--- src/rtl/reset_req_arb.sv ---
// reset_req_arb
//   Arbitrates reset requests from four sources (front-panel button, BMC
//   register, watchdog, host) and sequences one request at a time onto the
//   active-low reset request lines. The selected line is held low for
//   HOLD_CYCLES, then completion is tracked on the synchronised RESETSTATz.
//   The served source gets a one-cycle ack on completion or err on timeout.
//   A GAP_CYCLES lockout follows every finished sequence.
//
// Ports
//   clk              system clock
//   rst              asynchronous active-high reset
//   src_req[3:0]     level request per source
//   src_type[7:0]    2 bits per source: 0 soft, 1 hard, 2 full, 3 POR
//   src_ack[3:0]     completion pulse to the served source
//   src_err[3:0]     timeout pulse to the served source
//   cs_resetstat_n   RESETSTATz from the DSP (asynchronous to clk)
//   por_req_n        POR request, active low
//   resetfull_req_n  full-reset request, active low
//   hreset_req_n     hard-reset request, active low
//   sreset_req_n     soft-reset request, active low
//   busy             high whenever the sequencer is not idle
//   last_src         index of the most recently granted source
//   last_type        type of the most recently granted request
module reset_req_arb #(
    parameter int unsigned HOLD_CYCLES    = 16,
    parameter int unsigned TIMEOUT_CYCLES = 24'hFFFFFF,
    parameter int unsigned GAP_CYCLES     = 1024
) (
    input  logic       clk,
    input  logic       rst,
    input  logic [3:0] src_req,
    input  logic [7:0] src_type,
    output logic [3:0] src_ack,
    output logic [3:0] src_err,
    input  logic       cs_resetstat_n,
    output logic       por_req_n,
    output logic       resetfull_req_n,
    output logic       hreset_req_n,
    output logic       sreset_req_n,
    output logic       busy,
    output logic [1:0] last_src,
    output logic [1:0] last_type
);

    // The counter starts at 0 on state entry, so terminating when it reaches
    // N-1 makes each timed state last exactly N cycles.
    function automatic logic [23:0] last_count(input int unsigned n);
        return (n == 0) ? 24'd0 : 24'(n - 1);
    endfunction

    localparam logic [23:0] HOLD_LIM    = last_count(HOLD_CYCLES);
    localparam logic [23:0] TIMEOUT_LIM = last_count(TIMEOUT_CYCLES);
    localparam logic [23:0] GAP_LIM     = last_count(GAP_CYCLES);

    typedef enum logic [2:0] {
        IDLE,
        ASSERT,
        WAIT_LOW,
        WAIT_HIGH,
        GAP
    } state_t;

    state_t      state;
    logic [23:0] cnt;
    logic [3:0]  arm;
    logic        rs_meta;
    logic        rs_s;

    logic [3:0]  eligible;
    logic        win_valid;
    logic [1:0]  win_idx;
    logic [1:0]  win_type;
    logic        grant;
    logic [3:0]  grant_mask;

    // Highest type wins; strict '>' keeps the lowest index on ties.
    always_comb begin
        eligible  = src_req & arm;
        win_valid = 1'b0;
        win_idx   = '0;
        win_type  = '0;
        for (int unsigned i = 0; i < 4; i++) begin
            if (eligible[i] && (!win_valid || (src_type[2*i +: 2] > win_type))) begin
                win_valid = 1'b1;
                win_idx   = 2'(i);
                win_type  = src_type[2*i +: 2];
            end
        end
        grant      = (state == IDLE) && win_valid;
        grant_mask = grant ? (4'b0001 << win_idx) : 4'b0000;
    end

    always_ff @(posedge clk or posedge rst) begin
        if (rst) begin
            state           <= IDLE;
            cnt             <= '0;
            arm             <= '1;
            rs_meta         <= 1'b1;
            rs_s            <= 1'b1;
            src_ack         <= '0;
            src_err         <= '0;
            por_req_n       <= 1'b1;
            resetfull_req_n <= 1'b1;
            hreset_req_n    <= 1'b1;
            sreset_req_n    <= 1'b1;
            busy            <= 1'b0;
            last_src        <= '0;
            last_type       <= '0;
        end else begin
            rs_meta <= cs_resetstat_n;
            rs_s    <= rs_meta;
            src_ack <= '0;
            src_err <= '0;
            // A granted source is disarmed until it drops its request.
            arm     <= (arm & ~grant_mask) | ~src_req;

            case (state)
                IDLE: begin
                    if (grant) begin
                        last_src  <= win_idx;
                        last_type <= win_type;
                        case (win_type)
                            2'd0:    sreset_req_n    <= 1'b0;
                            2'd1:    hreset_req_n    <= 1'b0;
                            2'd2:    resetfull_req_n <= 1'b0;
                            default: por_req_n       <= 1'b0;
                        endcase
                        cnt   <= '0;
                        busy  <= 1'b1;
                        state <= ASSERT;
                    end
                end

                ASSERT: begin
                    if (cnt >= HOLD_LIM) begin
                        por_req_n       <= 1'b1;
                        resetfull_req_n <= 1'b1;
                        hreset_req_n    <= 1'b1;
                        sreset_req_n    <= 1'b1;
                        cnt             <= '0;
                        state           <= WAIT_LOW;
                    end else begin
                        cnt <= cnt + 24'd1;
                    end
                end

                WAIT_LOW: begin
                    if (!rs_s) begin
                        cnt   <= '0;
                        state <= WAIT_HIGH;
                    end else if (cnt >= TIMEOUT_LIM) begin
                        src_err <= 4'b0001 << last_src;
                        cnt     <= '0;
                        state   <= GAP;
                    end else begin
                        cnt <= cnt + 24'd1;
                    end
                end

                WAIT_HIGH: begin
                    if (rs_s) begin
                        src_ack <= 4'b0001 << last_src;
                        cnt     <= '0;
                        state   <= GAP;
                    end else if (cnt >= TIMEOUT_LIM) begin
                        src_err <= 4'b0001 << last_src;
                        cnt     <= '0;
                        state   <= GAP;
                    end else begin
                        cnt <= cnt + 24'd1;
                    end
                end

                GAP: begin
                    if (cnt >= GAP_LIM) begin
                        cnt   <= '0;
                        busy  <= 1'b0;
                        state <= IDLE;
                    end else begin
                        cnt <= cnt + 24'd1;
                    end
                end

                default: begin
                    cnt   <= '0;
                    busy  <= 1'b0;
                    state <= IDLE;
                end
            endcase
        end
    end

endmodule

--- config.mk ---
export PLATFORM = asap7
export DESIGN_NAME = reset_req_arb
export DESIGN_NICKNAME = d
export VERILOG_FILES = /design/src/rtl/reset_req_arb.sv
export SDC_FILE = /design/constraint.sdc
export NUM_CORES = 1
export LEC_CHECK = 0
export BUFFER_PORTS_ARGS = -buffer_cell BUFx2_ASAP7_75t_R
export CAP_MARGIN = 20
export CELL_PAD_IN_SITES_DETAIL_PLACEMENT = 1
export CELL_PAD_IN_SITES_GLOBAL_PLACEMENT = 1
export CORE_MARGIN = 1.2
export CORE_UTILIZATION = 49
export CORNER = BC
export CTS_BUF_LIST = BUFx8_ASAP7_75t_R
export CTS_CLUSTER_SIZE = 10
export DETAILED_ROUTE_END_ITERATION = 10
export MAX_ROUTING_LAYER = M5
export PLACE_DENSITY = 0.89
export SLEW_MARGIN = 20
export SYNTH_ARGS = -nofsm -noshare
export SYNTH_HDL_FRONTEND = slang
export SYNTH_SLANG_ARGS = --single-unit
--- constraint.sdc ---
# times in ps, capacitances in fF
create_clock -name clk -period 296 [get_ports clk]
set_input_delay 59.2 -clock clk [delete_from_list [all_inputs] [get_ports clk]]
set_output_delay 59.2 -clock clk [all_outputs]
set_load 5 [all_outputs]
--- asap7_excerpts/config.mk ---
# From asap7/config.mk (excerpt)
# The design's config.mk overrides what is set with ?=.
export DONT_USE_CELLS          = *x1p*_ASAP7* *xp*_ASAP7*
export DONT_USE_CELLS          += SDF* ICG*
export IO_PLACER_H             ?= M4
export IO_PLACER_V             ?= M5
export PLACE_DENSITY ?= 0.60
export MIN_ROUTING_LAYER       ?= M2
export MIN_CLK_ROUTING_LAYER   ?= M4
export MAX_ROUTING_LAYER       ?= M7
--- asap7_excerpts/tech.lef ---
# From asap7/lef/asap7_tech_1x_201209.lef (excerpt)
LAYER M2
  TYPE ROUTING ;
  DIRECTION HORIZONTAL ;
  WIDTH 0.018 ;
  PITCH 0.045 0.036 ;
END M2
LAYER M3
  TYPE ROUTING ;
  DIRECTION VERTICAL ;
  PITCH 0.036 ;
  WIDTH 0.018 ;
END M3
LAYER M4
  TYPE ROUTING ;
  DIRECTION HORIZONTAL ;
  PITCH 0.048 ;
  WIDTH 0.024 ;
END M4
LAYER M5
  TYPE ROUTING ;
  DIRECTION VERTICAL ;
  PITCH 0.048 ;
  WIDTH 0.024 ;
END M5
LAYER M6
  TYPE ROUTING ;
  DIRECTION HORIZONTAL ;
  PITCH 0.064 ;
  WIDTH 0.032 ;
END M6
LAYER M7
  TYPE ROUTING ;
  DIRECTION VERTICAL ;
  PITCH 0.064 ;
  WIDTH 0.032 ;
  TYPE ROUTING ;
  DIRECTION VERTICAL ;
END M7
# From asap7/lef/asap7sc7p5t_28_R_1x_220121a.lef (excerpt)
SITE asap7sc7p5t
  CLASS CORE ;
  SIZE 0.054 BY 0.270 ;
END asap7sc7p5t
--- asap7_excerpts/setRC.tcl ---
# From asap7/setRC.tcl (excerpt)
# Resistance in kohm and capacitance in fF, per um of wire. Final timing uses extracted values instead.
set_layer_rc -layer M2 -resistance 4.62311E-02 -capacitance 1.84542E-01
set_layer_rc -layer M3 -resistance 3.63251E-02 -capacitance 1.53955E-01
set_layer_rc -layer M4 -resistance 2.03083E-02 -capacitance 1.89434E-01
set_layer_rc -layer M5 -resistance 1.93005E-02 -capacitance 1.71593E-01
set_layer_rc -layer M6 -resistance 1.18619E-02 -capacitance 1.76146E-01
set_layer_rc -layer M7 -resistance 1.25311E-02 -capacitance 1.47030E-01
set_wire_rc -signal -resistance 3.23151E-02 -capacitance 1.73323E-01
set_wire_rc -clock -resistance 5.13971E-02 -capacitance 1.44549E-01
--- asap7_excerpts/cells.lib ---
/* Parts of the Liberty data used for synthesis and timing (excerpt, values as in the source).
   Cells: for some kinds of gate, the type with the most instances after synthesis of the first run.
   Some cells of the worst setup path after layout of the first run are included. Delay tables are
   given for some arcs of that path. All files have the units and conditions of the first.
   Everything else is left out. */
/* asap7/lib/NLDM/asap7sc7p5t_AO_RVT_FF_nldm_211120.lib.gz */
library (asap7sc7p5t_AO_RVT_FF_nldm_211120) {
  delay_model : table_lookup;
  capacitive_load_unit (1,ff);
  leakage_power_unit : "1pW";
  time_unit : "1ps";
  voltage_unit : "1V";
  nom_temperature : 0;
  nom_voltage : 0.77;
  operating_conditions (PVT_0P77V_0C) {
    process : 1;
    temperature : 0;
    voltage : 0.77;
  }
  cell (AO21x1_ASAP7_75t_R) {
    area : 0.08748;
    leakage_power () {
      value : 82.0151;
    }
    pin (Y) {
      direction : output;
      function : "(A1 * A2) + (B)";
    }
    pin (A1) {
      direction : input;
      capacitance : 0.620008;
      rise_capacitance : 0.620008;
      fall_capacitance : 0.611597;
    }
    pin (A2) {
      direction : input;
      capacitance : 0.634173;
      rise_capacitance : 0.634173;
      fall_capacitance : 0.634001;
    }
    pin (B) {
      direction : input;
      capacitance : 0.634463;
      rise_capacitance : 0.626818;
      fall_capacitance : 0.634463;
    }
  }
}
/* asap7/lib/NLDM/asap7sc7p5t_INVBUF_RVT_FF_nldm_220122.lib.gz */
library (asap7sc7p5t_INVBUF_RVT_FF_nldm_211120) {
  cell (INVx1_ASAP7_75t_R) {
    area : 0.04374;
    leakage_power () {
      value : 32.6162;
    }
    pin (Y) {
      direction : output;
      function : "!A";
    }
    pin (A) {
      direction : input;
      capacitance : 0.683716;
      rise_capacitance : 0.683678;
      fall_capacitance : 0.683716;
    }
  }
}
/* asap7/lib/NLDM/asap7sc7p5t_SIMPLE_RVT_FF_nldm_211120.lib.gz */
library (asap7sc7p5t_SIMPLE_RVT_FF_nldm_250407) {
  lu_table_template (delay_template_7x7) {
    variable_1 : input_net_transition;
    variable_2 : total_output_net_capacitance;
  }
  cell (AND2x2_ASAP7_75t_R) {
    area : 0.08748;
    pin (Y) {
      direction : output;
      function : "(A * B)";
      timing () {
        related_pin : "A";
        timing_sense : positive_unate;
        timing_type : combinational;
        cell_fall (delay_template_7x7) {
          index_1 ("5, 10, 20, 40, 80, 160, 320");
          index_2 ("1.44, 2.88, 5.76, 11.52, 23.04, 46.08, 92.16");
          values ( \
            "14.7889, 17.0451, 20.8803, 27.86, 41.3652, 68.1907, 121.715", \
            "16.4898, 18.7461, 22.5859, 29.5735, 43.0813, 69.8785, 123.438", \
            "19.8157, 22.0731, 25.917, 32.9184, 46.4411, 73.2667, 126.787", \
            "25.0816, 27.4386, 31.3662, 38.4146, 51.9648, 78.7589, 132.277", \
            "32.54, 35.0937, 39.1746, 46.3279, 59.9448, 86.7175, 140.217", \
            "43.3031, 46.1448, 50.5439, 57.8752, 71.442, 98.2539, 151.8", \
            "59.4116, 62.6412, 67.507, 75.2738, 89.032, 115.719, 169.205" \
          );
        }
      }
    }
    pin (A) {
      direction : input;
      capacitance : 0.565527;
      rise_capacitance : 0.565527;
      fall_capacitance : 0.554236;
    }
    pin (B) {
      direction : input;
      capacitance : 0.577011;
      rise_capacitance : 0.576139;
      fall_capacitance : 0.577011;
    }
  }
  cell (AND3x1_ASAP7_75t_R) {
    area : 0.08748;
    cell_leakage_power : 64.4823;
    leakage_power () {
      value : 64.4823;
    }
    pin (Y) {
      direction : output;
      function : "(A * B * C)";
    }
    pin (A) {
      direction : input;
      capacitance : 0.653322;
      rise_capacitance : 0.652422;
      fall_capacitance : 0.653322;
    }
    pin (B) {
      direction : input;
      capacitance : 0.612447;
      rise_capacitance : 0.612447;
      fall_capacitance : 0.601276;
    }
    pin (C) {
      direction : input;
      capacitance : 0.645417;
      rise_capacitance : 0.645417;
      fall_capacitance : 0.633478;
    }
  }
  cell (NAND2x1_ASAP7_75t_R) {
    area : 0.08748;
    cell_leakage_power : 73.0228;
    leakage_power () {
      value : 73.0228;
    }
    pin (Y) {
      direction : output;
      function : "(!A) + (!B)";
    }
    pin (A) {
      direction : input;
      capacitance : 1.07898;
      rise_capacitance : 1.07898;
      fall_capacitance : 1.04531;
    }
    pin (B) {
      direction : input;
      capacitance : 1.08055;
      rise_capacitance : 1.07894;
      fall_capacitance : 1.08055;
    }
  }
}
/* asap7/lib/NLDM/asap7sc7p5t_SEQ_RVT_FF_nldm_220123.lib */
library (asap7sc7p5t_SEQ_RVT_FF_nldm_220123) {
  lu_table_template (delay_template_7x7) {
    variable_1 : input_net_transition;
    variable_2 : total_output_net_capacitance;
  }
  cell (DFFASRHQNx1_ASAP7_75t_R) {
    area : 0.37908;
    leakage_power () {
      value : 190.671;
    }
    pin (QN) {
      direction : output;
      function : "IQN";
      timing () {
        related_pin : "CLK";
        timing_sense : non_unate;
        timing_type : rising_edge;
        cell_fall (delay_template_7x7) {
          index_1 ("5, 10, 20, 40, 80, 160, 320");
          index_2 ("0.72, 1.44, 2.88, 5.76, 11.52, 23.04, 46.08");
          values ( \
            "36.5224, 40.4407, 46.7566, 56.3899, 71.9257, 99.6584, 153.253", \
            "38.0546, 41.9779, 48.2945, 57.9249, 73.4601, 101.169, 154.744", \
            "40.8568, 44.7739, 51.0991, 60.73, 76.2625, 103.966, 157.508", \
            "45.0069, 48.9207, 55.2367, 64.8754, 80.4174, 108.155, 161.747", \
            "50.5199, 54.4289, 60.7485, 70.3828, 85.9414, 113.695, 167.257", \
            "57.7569, 61.6462, 67.9493, 77.5765, 93.1119, 120.851, 174.49", \
            "66.8251, 70.6945, 76.9778, 86.5942, 102.135, 129.85, 183.41" \
          );
        }
      }
    }
    pin (CLK) {
      direction : input;
      capacitance : 0.503152;
      rise_capacitance : 0.503152;
      fall_capacitance : 0.502958;
    }
    pin (D) {
      direction : input;
      capacitance : 0.623429;
      rise_capacitance : 0.623429;
      fall_capacitance : 0.620511;
    }
    pin (RESETN) {
      direction : input;
      capacitance : 0.802909;
      rise_capacitance : 0.802909;
      fall_capacitance : 0.800303;
    }
    pin (SETN) {
      direction : input;
      capacitance : 1.16446;
      rise_capacitance : 1.16211;
      fall_capacitance : 1.16446;
    }
    ff (IQN,IQNN) {
      clear : "!SETN";
      clocked_on : "CLK";
      next_state : "!D";
      preset : "!RESETN";
    }
  }
}
; ---- Yosys cells after proc, flatten, opt, wreduce, memory -nomap -nowiden
; Index checks and enable logic that the tools add are counted.
[totals]
rom_bits = 0
ramBits = 0
wordCells = 112
inputBits = 15
latchBits = 0
output_inout_bits = 17
n_memories = 0
ff_bits = 50
[classes]
muxes = 48
n_mul = 0
order_cmp = 6
n_reduce_logical = 22
n_addsub = 1
div = 0
bitwise = 6
eq_ne = 13
shifts = 2
[op_table]
columns = cell, count
row1 = 2-to-1 mux 24 bit, 6
row2 = case mux 24 bit (5 select lines), 1
row3 = adder 24 x 1 -> 24 bit (second input constant), 1
row4 = >= comparator 24 x 10 -> 1 bit (second input constant), 1
row5 = >= comparator 24 bit (second input constant), 1
row6 = >= comparator 24 x 4 -> 1 bit (second input constant), 1
row7 = 2-to-1 mux 4 bit, 6
row8 = 2-to-1 mux 3 bit, 6
row9 = 2-to-1 mux 1 bit, 16
row10 = AND reduction 4 bit, 4
row11 = case mux 3 bit (5 select lines), 1
row12 = 2-to-1 mux 2 bit, 6
row13 = bitwise AND 4 bit, 2
row14 = inequality test 2 bit (second input constant), 4
row15 = NOT 4 bit, 2
row16 = case mux 1 bit (2 select lines), 4
row17 = case mux 4 bit (2 select lines), 1
row18 = left shift 1 x 2 -> 4 bit (first input constant), 2
row19 = == test 3 x 2 -> 1 bit (second input constant), 2
row20 = > comparator 2 bit, 3
row21 = inequality test 2 x 1 -> 1 bit (second input constant), 3
row22 = AND reduction 3 bit, 2
row23 = OR reduction 3 bit, 2
row24 = logical AND 1 bit, 4
row25 = 13 further kinds, 17

; ---- Depth between registers and ports, before layout
; Gate-level depths: netlist of the first run.
[logic_depth]
word_depth = 19
mapped_depth = 9
depth_no_buf = 7

; ---- Least setup slack after synthesis of the first run
; Ideal clock, no wire load.
[synth_timing]
kind = register to register
from = register cnt[0]
to = register cnt[11]
required_time_ps = 291.0
n_path_buf = 1
stages_incl_launch_ff = 9
setup_slack_ps = 46.0
setup_time_ps = 5.0
period_less_slack_ps = 250.0
arrival_time_ps = 245.0
cell_sequence = DFFASRHQNx1 > OR4x2 > OR5x1 > AND5x1 > OR2x2 > AO21x2 > OR2x2 > BUFx6f > AND2x2
[synth_via]
elab_chain_cells = 4
elab_cells_between_ends = 10
cone_classes = add/sub (1) / order compare (3) / mux (6)
[synth_lines]
columns = element, line_no
row1 = "start, declared", 64  ; logic [23:0] cnt;
row2 = "start signal, assigned", 143  ; cnt <= cnt + 24'd1;
row3 = "start signal, assigned", 156  ; cnt <= cnt + 24'd1;
row4 = "start signal, assigned", 170  ; cnt <= cnt + 24'd1;
row5 = adder 24 x 1 -> 24 bit / >= comparator 24 bit (equally long branches), n/a
row6 = 2-to-1 mux 24 bit, "151, 165"
row7 = 2-to-1 mux 24 bit (on tied branches), "161, 148"
row8 = case mux 24 bit (5 select lines) *, 117  ; case (state)
; Every way passes the cells marked *; elsewhere a longest branch is shown, timed or not.
; A chain may end at the register's enable or synchronous reset.

; ---- Worst setup path in the final report of the first run
[layout_timing]
from = register cnt[0]
to = register cnt[21]
; The elaborated chain is that of the path after synthesis.

; ---- The excerpt's cells in the synthesized netlist of the first run
[synth_cells_by_type]
columns = lib_cell, count, total_area_um2
row1 = DFFASRHQNx1, 50, 18.954
row2 = INVx1, 45, 1.968
row3 = AND3x1, 30, 2.624
row4 = NAND2x1, 20, 1.750
row5 = AND2x2, 18, 1.575
row6 = AO21x1, 17, 1.487
row7 = other types (31), 106, 12.247
row8 = all cells, 286, 40.605

; ---- Cell delays on the worst setup path of the routed design of the first run
; Extracted parasitics: loads include the wires, and delays are computed at the effective capacitance, not at the whole load.
[layout_path_start]
kind = register to register
launch_clock_arrival_ps = 37.3
[layout_arcs]
columns = lib_cell, pins, edges, wire_delay_in_ps, input_transition_ps, fanout, output_load_fF, cell_delay_ps
row1 = DFFASRHQNx1, CLK->QN, rise->fall, 0.0, 13.9, 5, 4.15, 53.5
row2 = OR4x2, A->Y, fall->fall, 0.3, 34.5, 4, 3.80, 40.4
row3 = OR5x1, E->Y, fall->fall, 0.5, 19.1, 3, 2.28, 39.7
row4 = AND5x1, E->Y, fall->fall, 0.2, 20.5, 4, 3.39, 28.6
row5 = OR2x2, B->Y, fall->fall, 0.2, 20.4, 2, 1.46, 20.8
row6 = AO21x2, B->Y, fall->fall, 0.1, 8.2, 4, 3.79, 22.6
row7 = OR2x2, B->Y, fall->fall, 0.2, 14.3, 21, 16.12, 35.5
row8 = AND2x2, A->Y, fall->fall, 5.8, 51.1, 1, 0.71, 25.9
[layout_capture]
arrival_time_ps = 311.5
required_time_ps = 329.0
setup_slack_ps = 17.5

==> out/metrics.csv, run 1 <==
metric;value;unit
M4 WL post-DR;45;um
worst ir drop on vdd;0.00527;V
clock buffer depth;2;
RSZ-0062 raised after global routing;no;
Comb pwr share;48.5;%
final period demand of the worst path;279;ps
Iteration-0 DRC Markers;50;
final net count;386;
CTS tree;done;
Placer Congestion;0.613;
Antenna Nets Post-Route;0;
largest net degree at the start of global routing;32;
Die Area;132;sq um
port bufs;31;
Num Clock Sinks;50;
#FFs+latches synth;50;
Area Overhead vs Synth;18.0;%
htree depth;2;
ANT cells;0;
crit path kind;reg -> reg;
critical path required time;329;ps
crit share post-route;94.1;%
num rows;33;
DRT M2 WL;302;um
worst path bufs/invs;0;
Final Hold Vio Count;0;
Min-Delay Path Class;in -> reg;
Fin Hold WS;19.6;ps
skew final;2.21;ps
drt first pass iters;3;
routed wl M3;388;um
Crit path max-delay family;simple AND/OR/NAND/NOR gates;
crit end category;flip-flop;
share of layout cells above drive strength 1;28.2;%
slowest cell on the critical path;DFFASRHQNx1;
final wirelength;759;um
clk slew on worst S/H paths;14;ps
Initial Util;50.5;%
io pins;32;
vias in the first global route;2806;
final setup vio count;0;
total track usage;9.27;%
GRT Residual Overflow;0;
first-pass GRT wire length;1.28;mm
Post-CTS Setup Inserts;0;
cell count after synthesis;286;
synthesized cell area;40.6;sq um
internal power;0.550;mW
status;complete, no violations;
Routed wire per std cell;1.73;um
CTS root buf;BUFx8;
MaxCap Viol Count;0;
Die Height;11.5;um
crit-path max FO;21;
Mapped Avg Cell Area;0.142;sq um
Max Freq;3.59;GHz
detailed placement HPWL;603;um
DR vias;2882;
worst skew pair latency;37;ps
Leakage;23.3;nW
sequential element share of the synthesized area;46.7;%
CTS resizes;0;
Top FF cell, synth;DFFASRHQNx1;
Syn. warnings;1;
core area;80.4;sq um
P_sw;0.411;mW
critical-path cell list;OR4x2 -> OR5x1 -> AND5x1 -> OR2x2 -> AO21x2 -> OR2x2 -> AND2x2;
CP peak stage delay;53;ps
DRC violations left;0;
Critical Path AT;312;ps
footprint of the multi-input gates;19.0;sq um
most frequent CP cell;OR2x2;
Setup TNS Final;0;ps
Via density;6.58;
critical path startpoint category;flip-flop;
Yosys cell types;37;
Post-synth ARST share;100;%
FILL cells;596;
register area;19.0;sq um
worst relative slew slack;78.8;%
pwr/cell area;20100;nW/um^2
max-slew violations;0;
net switching fraction of the power;42.8;%
die width;11.5;um
Slew @ Worst Pin;67.8;ps
Hold-fix buffers, CTS;0;
Clk pwr share;18.7;%
sequential power share;32.8;%
Num CTS Buffers;5;
## cells in the mapped netlist (all sizes together), types with 2 or more instances
cell type	n	area, sq um
AND5	2	0.233
NOR2	4	0.350
OR3	11	1.02
AO22	2	0.262
AO33	2	0.292
OAI21	12	1.40
BUF	6	0.612
OR4	7	0.758
DFFASRHQN	50	19.0
NAND2	20	1.75
AND2	18	1.57
MAJ	3	0.394
AO21	18	1.59
INV	45	1.97
AND4	6	0.612
AOI22	2	0.292
AND3	30	2.62
OA21	11	1.12
AOI21	4	0.467
XOR2	8	1.28
OA211	2	0.233
AO31	2	0.467
OR2	9	0.846
OR5	6	0.700
## state kept, by name (all words and copies together), names as in the netlist
register	cells
por_req_n	1
busy	1
arm	4
src_err	4
hreset_req_n	1
rs_s	1
last_type	2
state	3
last_src	2
sreset_req_n	1
src_ack	4
rs_meta	1
cnt	24
resetfull_req_n	1
## power by group through the flow
stage	logic [mW]	registers (mW)	clock network, mW
2_1_floorplan	0.439	0.304	0
3_3_place_gp	0.461	0.318	0
3_5_place_dp	0.469	0.320	0
4_1_cts	0.469	0.315	0.182
5_1_grt	0.491	0.319	0.189
6_report	0.466	0.315	0.180
## placed cells by master (no fill, tap or decap), types with 3 or more instances in the layout
cell,count
OR4x2,3
XOR2x2,8
OR3x1,9
AND4x1,6
OR5x1,6
AO21x1,17
AND3x1,30
DFFASRHQNx1,50
TIEHIx1,50
OA21x2,11
BUFx3,3
NAND2x1,20
BUFx8,6
OR2x2,7
OAI21x1,12
NOR2x1,4
MAJx2,3
BUFx2,31
AOI21x1,4
OR4x1,4
AND2x2,18
INVx1,45
## cell families after synthesis
| family | synth area share (%) |
|---|---|
| AND/OR/NAND/NOR | 25.8 |
| other | 0.108 |
| flip-flops | 46.7 |
| XOR/XNOR | 3.16 |
| AO/OA/AOI/OAI | 16.9 |
| adder cells (fa/ha/maj) | 0.969 |
| buffers and inverters | 6.36 |
## metrics by stage
stage	instance area, sq um	std cells	setup WS (ps)	utilization [%]	total power [mW]
2_1_floorplan	42.7	335	46.0	-	0.743
3_3_place_gp	46.7	430	29.2	58.2	0.780
3_5_place_dp	46.7	430	23.9	58.2	0.788
4_1_cts	47.9	438	21.9	59.6	0.967
5_1_grt	47.9	438	13.4	59.6	0.999
6_report	47.9	438	17.5	59.6	0.962
## area by class of cell
class / instances / area share (%)
multi-input combinational: 184 / 39.7
sequential: 50 / 39.5
timing repair buffer: 35 / 5.57
tie: 50 / 4.56
inverter: 45 / 4.11
tap: 66 / 4.02
clock buffer: 6 / 2.19
clock inverter: 2 / 0.304
## layer usage
layer,global-route usage [%],up-vias,share of wire (%)
M7,-,-,0
M6,-,0,0
M5,2.03,0,2.9
M4,1.49,19,5.9
M3,14.7,131,51
M2,16.4,1630,40
M1,-,1102,-
## final timing paths
path | from | to | slack [ps] | depth (start not counted)
setup / recovery | cnt[0]$_DFFE_PP0P_ | cnt[21]$_DFFE_PP0P_ | 17 | 7
hold / removal | cs_resetstat_n | rs_meta$_DFF_PP1_ | 20 | 1
setup reg to reg | cnt[0]$_DFFE_PP0P_ | cnt[21]$_DFFE_PP0P_ | 17 | 7
hold reg to reg | rs_meta$_DFF_PP1_ | rs_s$_DFF_PP1_ | 31 | 1
max in group asynchronous | rst | arm[1]$_DFF_PP1_ | 219 | 3
min in group asynchronous | rst | cnt[13]$_DFFE_PP0P_ | 39 | 3
(Power assumes the default switching activity.)
==> inputs of run 2 (changes only) <==
MAX_ROUTING_LAYER = unset   (was M5)
==> run 2 against run 1 <==
  * Register-to-register slack worse by 3 ps
  * Global-route usage down 2.4 points
  * Via count down 1.5%
  * Critical path type unchanged
  * Largest cell class unchanged
  * Largest power group unchanged
==> out/metrics.csv, run 2 (synthesis results as in run 1) <==
metric;value;unit;change
critical path required time;329;ps;about the same
MaxCap Viol Count;0;;unchanged
ANT cells;0;;unchanged
register area;19.0;sq um;unchanged
Largest register FFs;24;;unchanged
crit end category;flip-flop;;unchanged
FILL cells;596;;unchanged
Num Clock Sinks;50;;unchanged
share of layout cells above drive strength 1;28.0;%;was 28.2%
largest register by flop count;cnt;;unchanged
crit path kind;reg -> reg;;unchanged
Critical Path AT;315;ps;was 312 ps
Setup TNS Final;0;ps;unchanged
Slew @ Worst Pin;66.4;ps;was 67.8 ps
DRC violations left;0;;unchanged
reg2reg start;cnt[0]$_DFFE_PP0P_;;unchanged
worst relative slew slack;79.2;%;was 78.8%
port bufs;31;;unchanged
Area Overhead vs Synth;17.7;%;was 18.0%
Leakage;23.2;nW;was 23.3 nW
max-slew violations;0;;unchanged
Post-CTS Setup Inserts;0;;unchanged
Via density;6.48;;was 6.58
Reg2Reg Depth;7;;unchanged
clk slew on worst S/H paths;15;ps;was 14 ps
vias in the first global route;2701;;was 2806
first-pass GRT wire length;1.23;mm;was 1.28 mm
final net count;386;;unchanged
final period demand of the worst path;281;ps;was 279 ps
final wirelength;734;um;was 759 um
Placer Congestion;0.559;;was 0.613
Initial Util;50.5;%;unchanged
Hold-fix buffers, CTS;0;;unchanged
Die Height;11.5;um;unchanged
pre-CTS WS;22.6;ps;was 23.9 ps
worst reg-to-reg setup slack;15;ps;was 17 ps
Routed wire per std cell;1.68;um;was 1.73 um
worst ir drop on vdd;0.00498;V;was 0.00527 V
pwr/cell area;19800;nW/um^2;was 20100 nW/um^2
largest net degree at the start of global routing;32;;unchanged
io pins;32;;unchanged
most frequent cells in the layout;DFFASRHQNx1 (50), TIEHIx1 (50), INVx1 (46);;was DFFASRHQNx1 (50), TIEHIx1 (50), INVx1 (45)
Max Freq;3.55;GHz;was 3.59 GHz
core area;80.4;sq um;unchanged
htree depth;2;;unchanged
worst skew pair latency;38;ps;was 37 ps
drt first pass iters;3;;unchanged
CTS tree;done;;unchanged
die width;11.5;um;unchanged
clock buffer depth;2;;unchanged
status;complete, no violations;;unchanged
Fin Hold WS;18.8;ps;was 19.6 ps
detailed placement HPWL;594;um;was 603 um
FF-to-FF End;cnt[7]$_DFFE_PP0P_;;was cnt[21]$_DFFE_PP0P_
Iteration-0 DRC Markers;74;;was 50
footprint of the multi-input gates;19.0;sq um;unchanged
Hold Crit Endpoint;rs_meta$_DFF_PP1_;;unchanged
final setup vio count;0;;unchanged
Num CTS Buffers;5;;unchanged
crit-path max FO;21;;unchanged
total track usage;6.90;%;was 9.27%
Antenna Nets Post-Route;0;;unchanged
skew final;3.11;ps;was 2.21 ps
crit share post-route;95.1;%;was 94.1%
depth of the worst hold-timing path;1;;unchanged
num rows;33;;unchanged
min-delay src;cs_resetstat_n;;unchanged
Die Area;132;sq um;unchanged
CTS root buf;BUFx8;;unchanged
fin util;59.5;%;was 59.6%
Final Hold Vio Count;0;;unchanged
CTS resizes;0;;unchanged
Min-Delay Path Class;in -> reg;;unchanged
DR vias;2840;;was 2882
critical path startpoint category;flip-flop;;unchanged
RSZ-0062 raised after global routing;no;;unchanged
Final Worst Setup Slack;14.5;ps;was 17.5 ps
GRT Residual Overflow;0;;unchanged
Tot Pwr;0.946;mW;was 0.962 mW
## run 2: changes by cell type in the layout (fill, tap and decap cells not counted)
cell,change
BUFx8,-1
INVx1,+1
INVx3,-1
INVx4,+1
## run 2: metal layers
metal / vias to the layer above / track usage (%) / routed length (um)
M2: 1606 / 16.1 / 296
M6: 0 / 0 / 0
M7: - / 0 / 0
M5: 0 / 1.84 / 17
M3: 114 / 14.1 / 375
M1: 1102 / - / -
M4: 18 / 1.55 / 44
## run 2: final cells by class
cell class	count	share of cell area, %
tie	50	4.57
clock buffer	5	1.83
tap	66	4.03
inverter	45	4.12
clock inverter	3	0.427
multi-input combinational	184	39.8
sequential	50	39.6
timing repair buffer	35	5.58
## run 2: metrics by stage
stage / cells / instance area (sq um)
floorplan: 335 / 42.7
global placement: 430 / 46.7
detailed placement: 430 / 46.7
CTS: 438 / 47.8
global route: 438 / 47.8
finish: 438 / 47.8
## run 2: power by group
part / total (mW) / switching, mW / internal (mW)
Sequential: 0.315 / 0.0568 / 0.258
Clock: 0.166 / 0.0847 / 0.0815
Combinational: 0.465 / 0.268 / 0.197
Total: 0.946 / 0.410 / 0.536
## run 2: worst max-delay path by stage
stage | start | end | cells after the start
floorplan | cnt[0]$_DFFE_PP0P_ | cnt[11]$_DFFE_PP0P_ | 8
global placement | cnt[0]$_DFFE_PP0P_ | cnt[15]$_DFFE_PP0P_ | 7
detailed placement | cnt[0]$_DFFE_PP0P_ | cnt[7]$_DFFE_PP0P_ | 7
CTS | cnt[0]$_DFFE_PP0P_ | cnt[7]$_DFFE_PP0P_ | 7
global route | cnt[0]$_DFFE_PP0P_ | cnt[7]$_DFFE_PP0P_ | 7
finish | cnt[0]$_DFFE_PP0P_ | cnt[7]$_DFFE_PP0P_ | 7
## run 2: worst max-delay path: stages, from the launching register on
cell         delay [ps]
DFFASRHQNx1          55
OR4x2                41
OR5x1                39
AND5x1               28
OR2x2                21
AO21x2               23
OR2x2                34
AND2x2               26
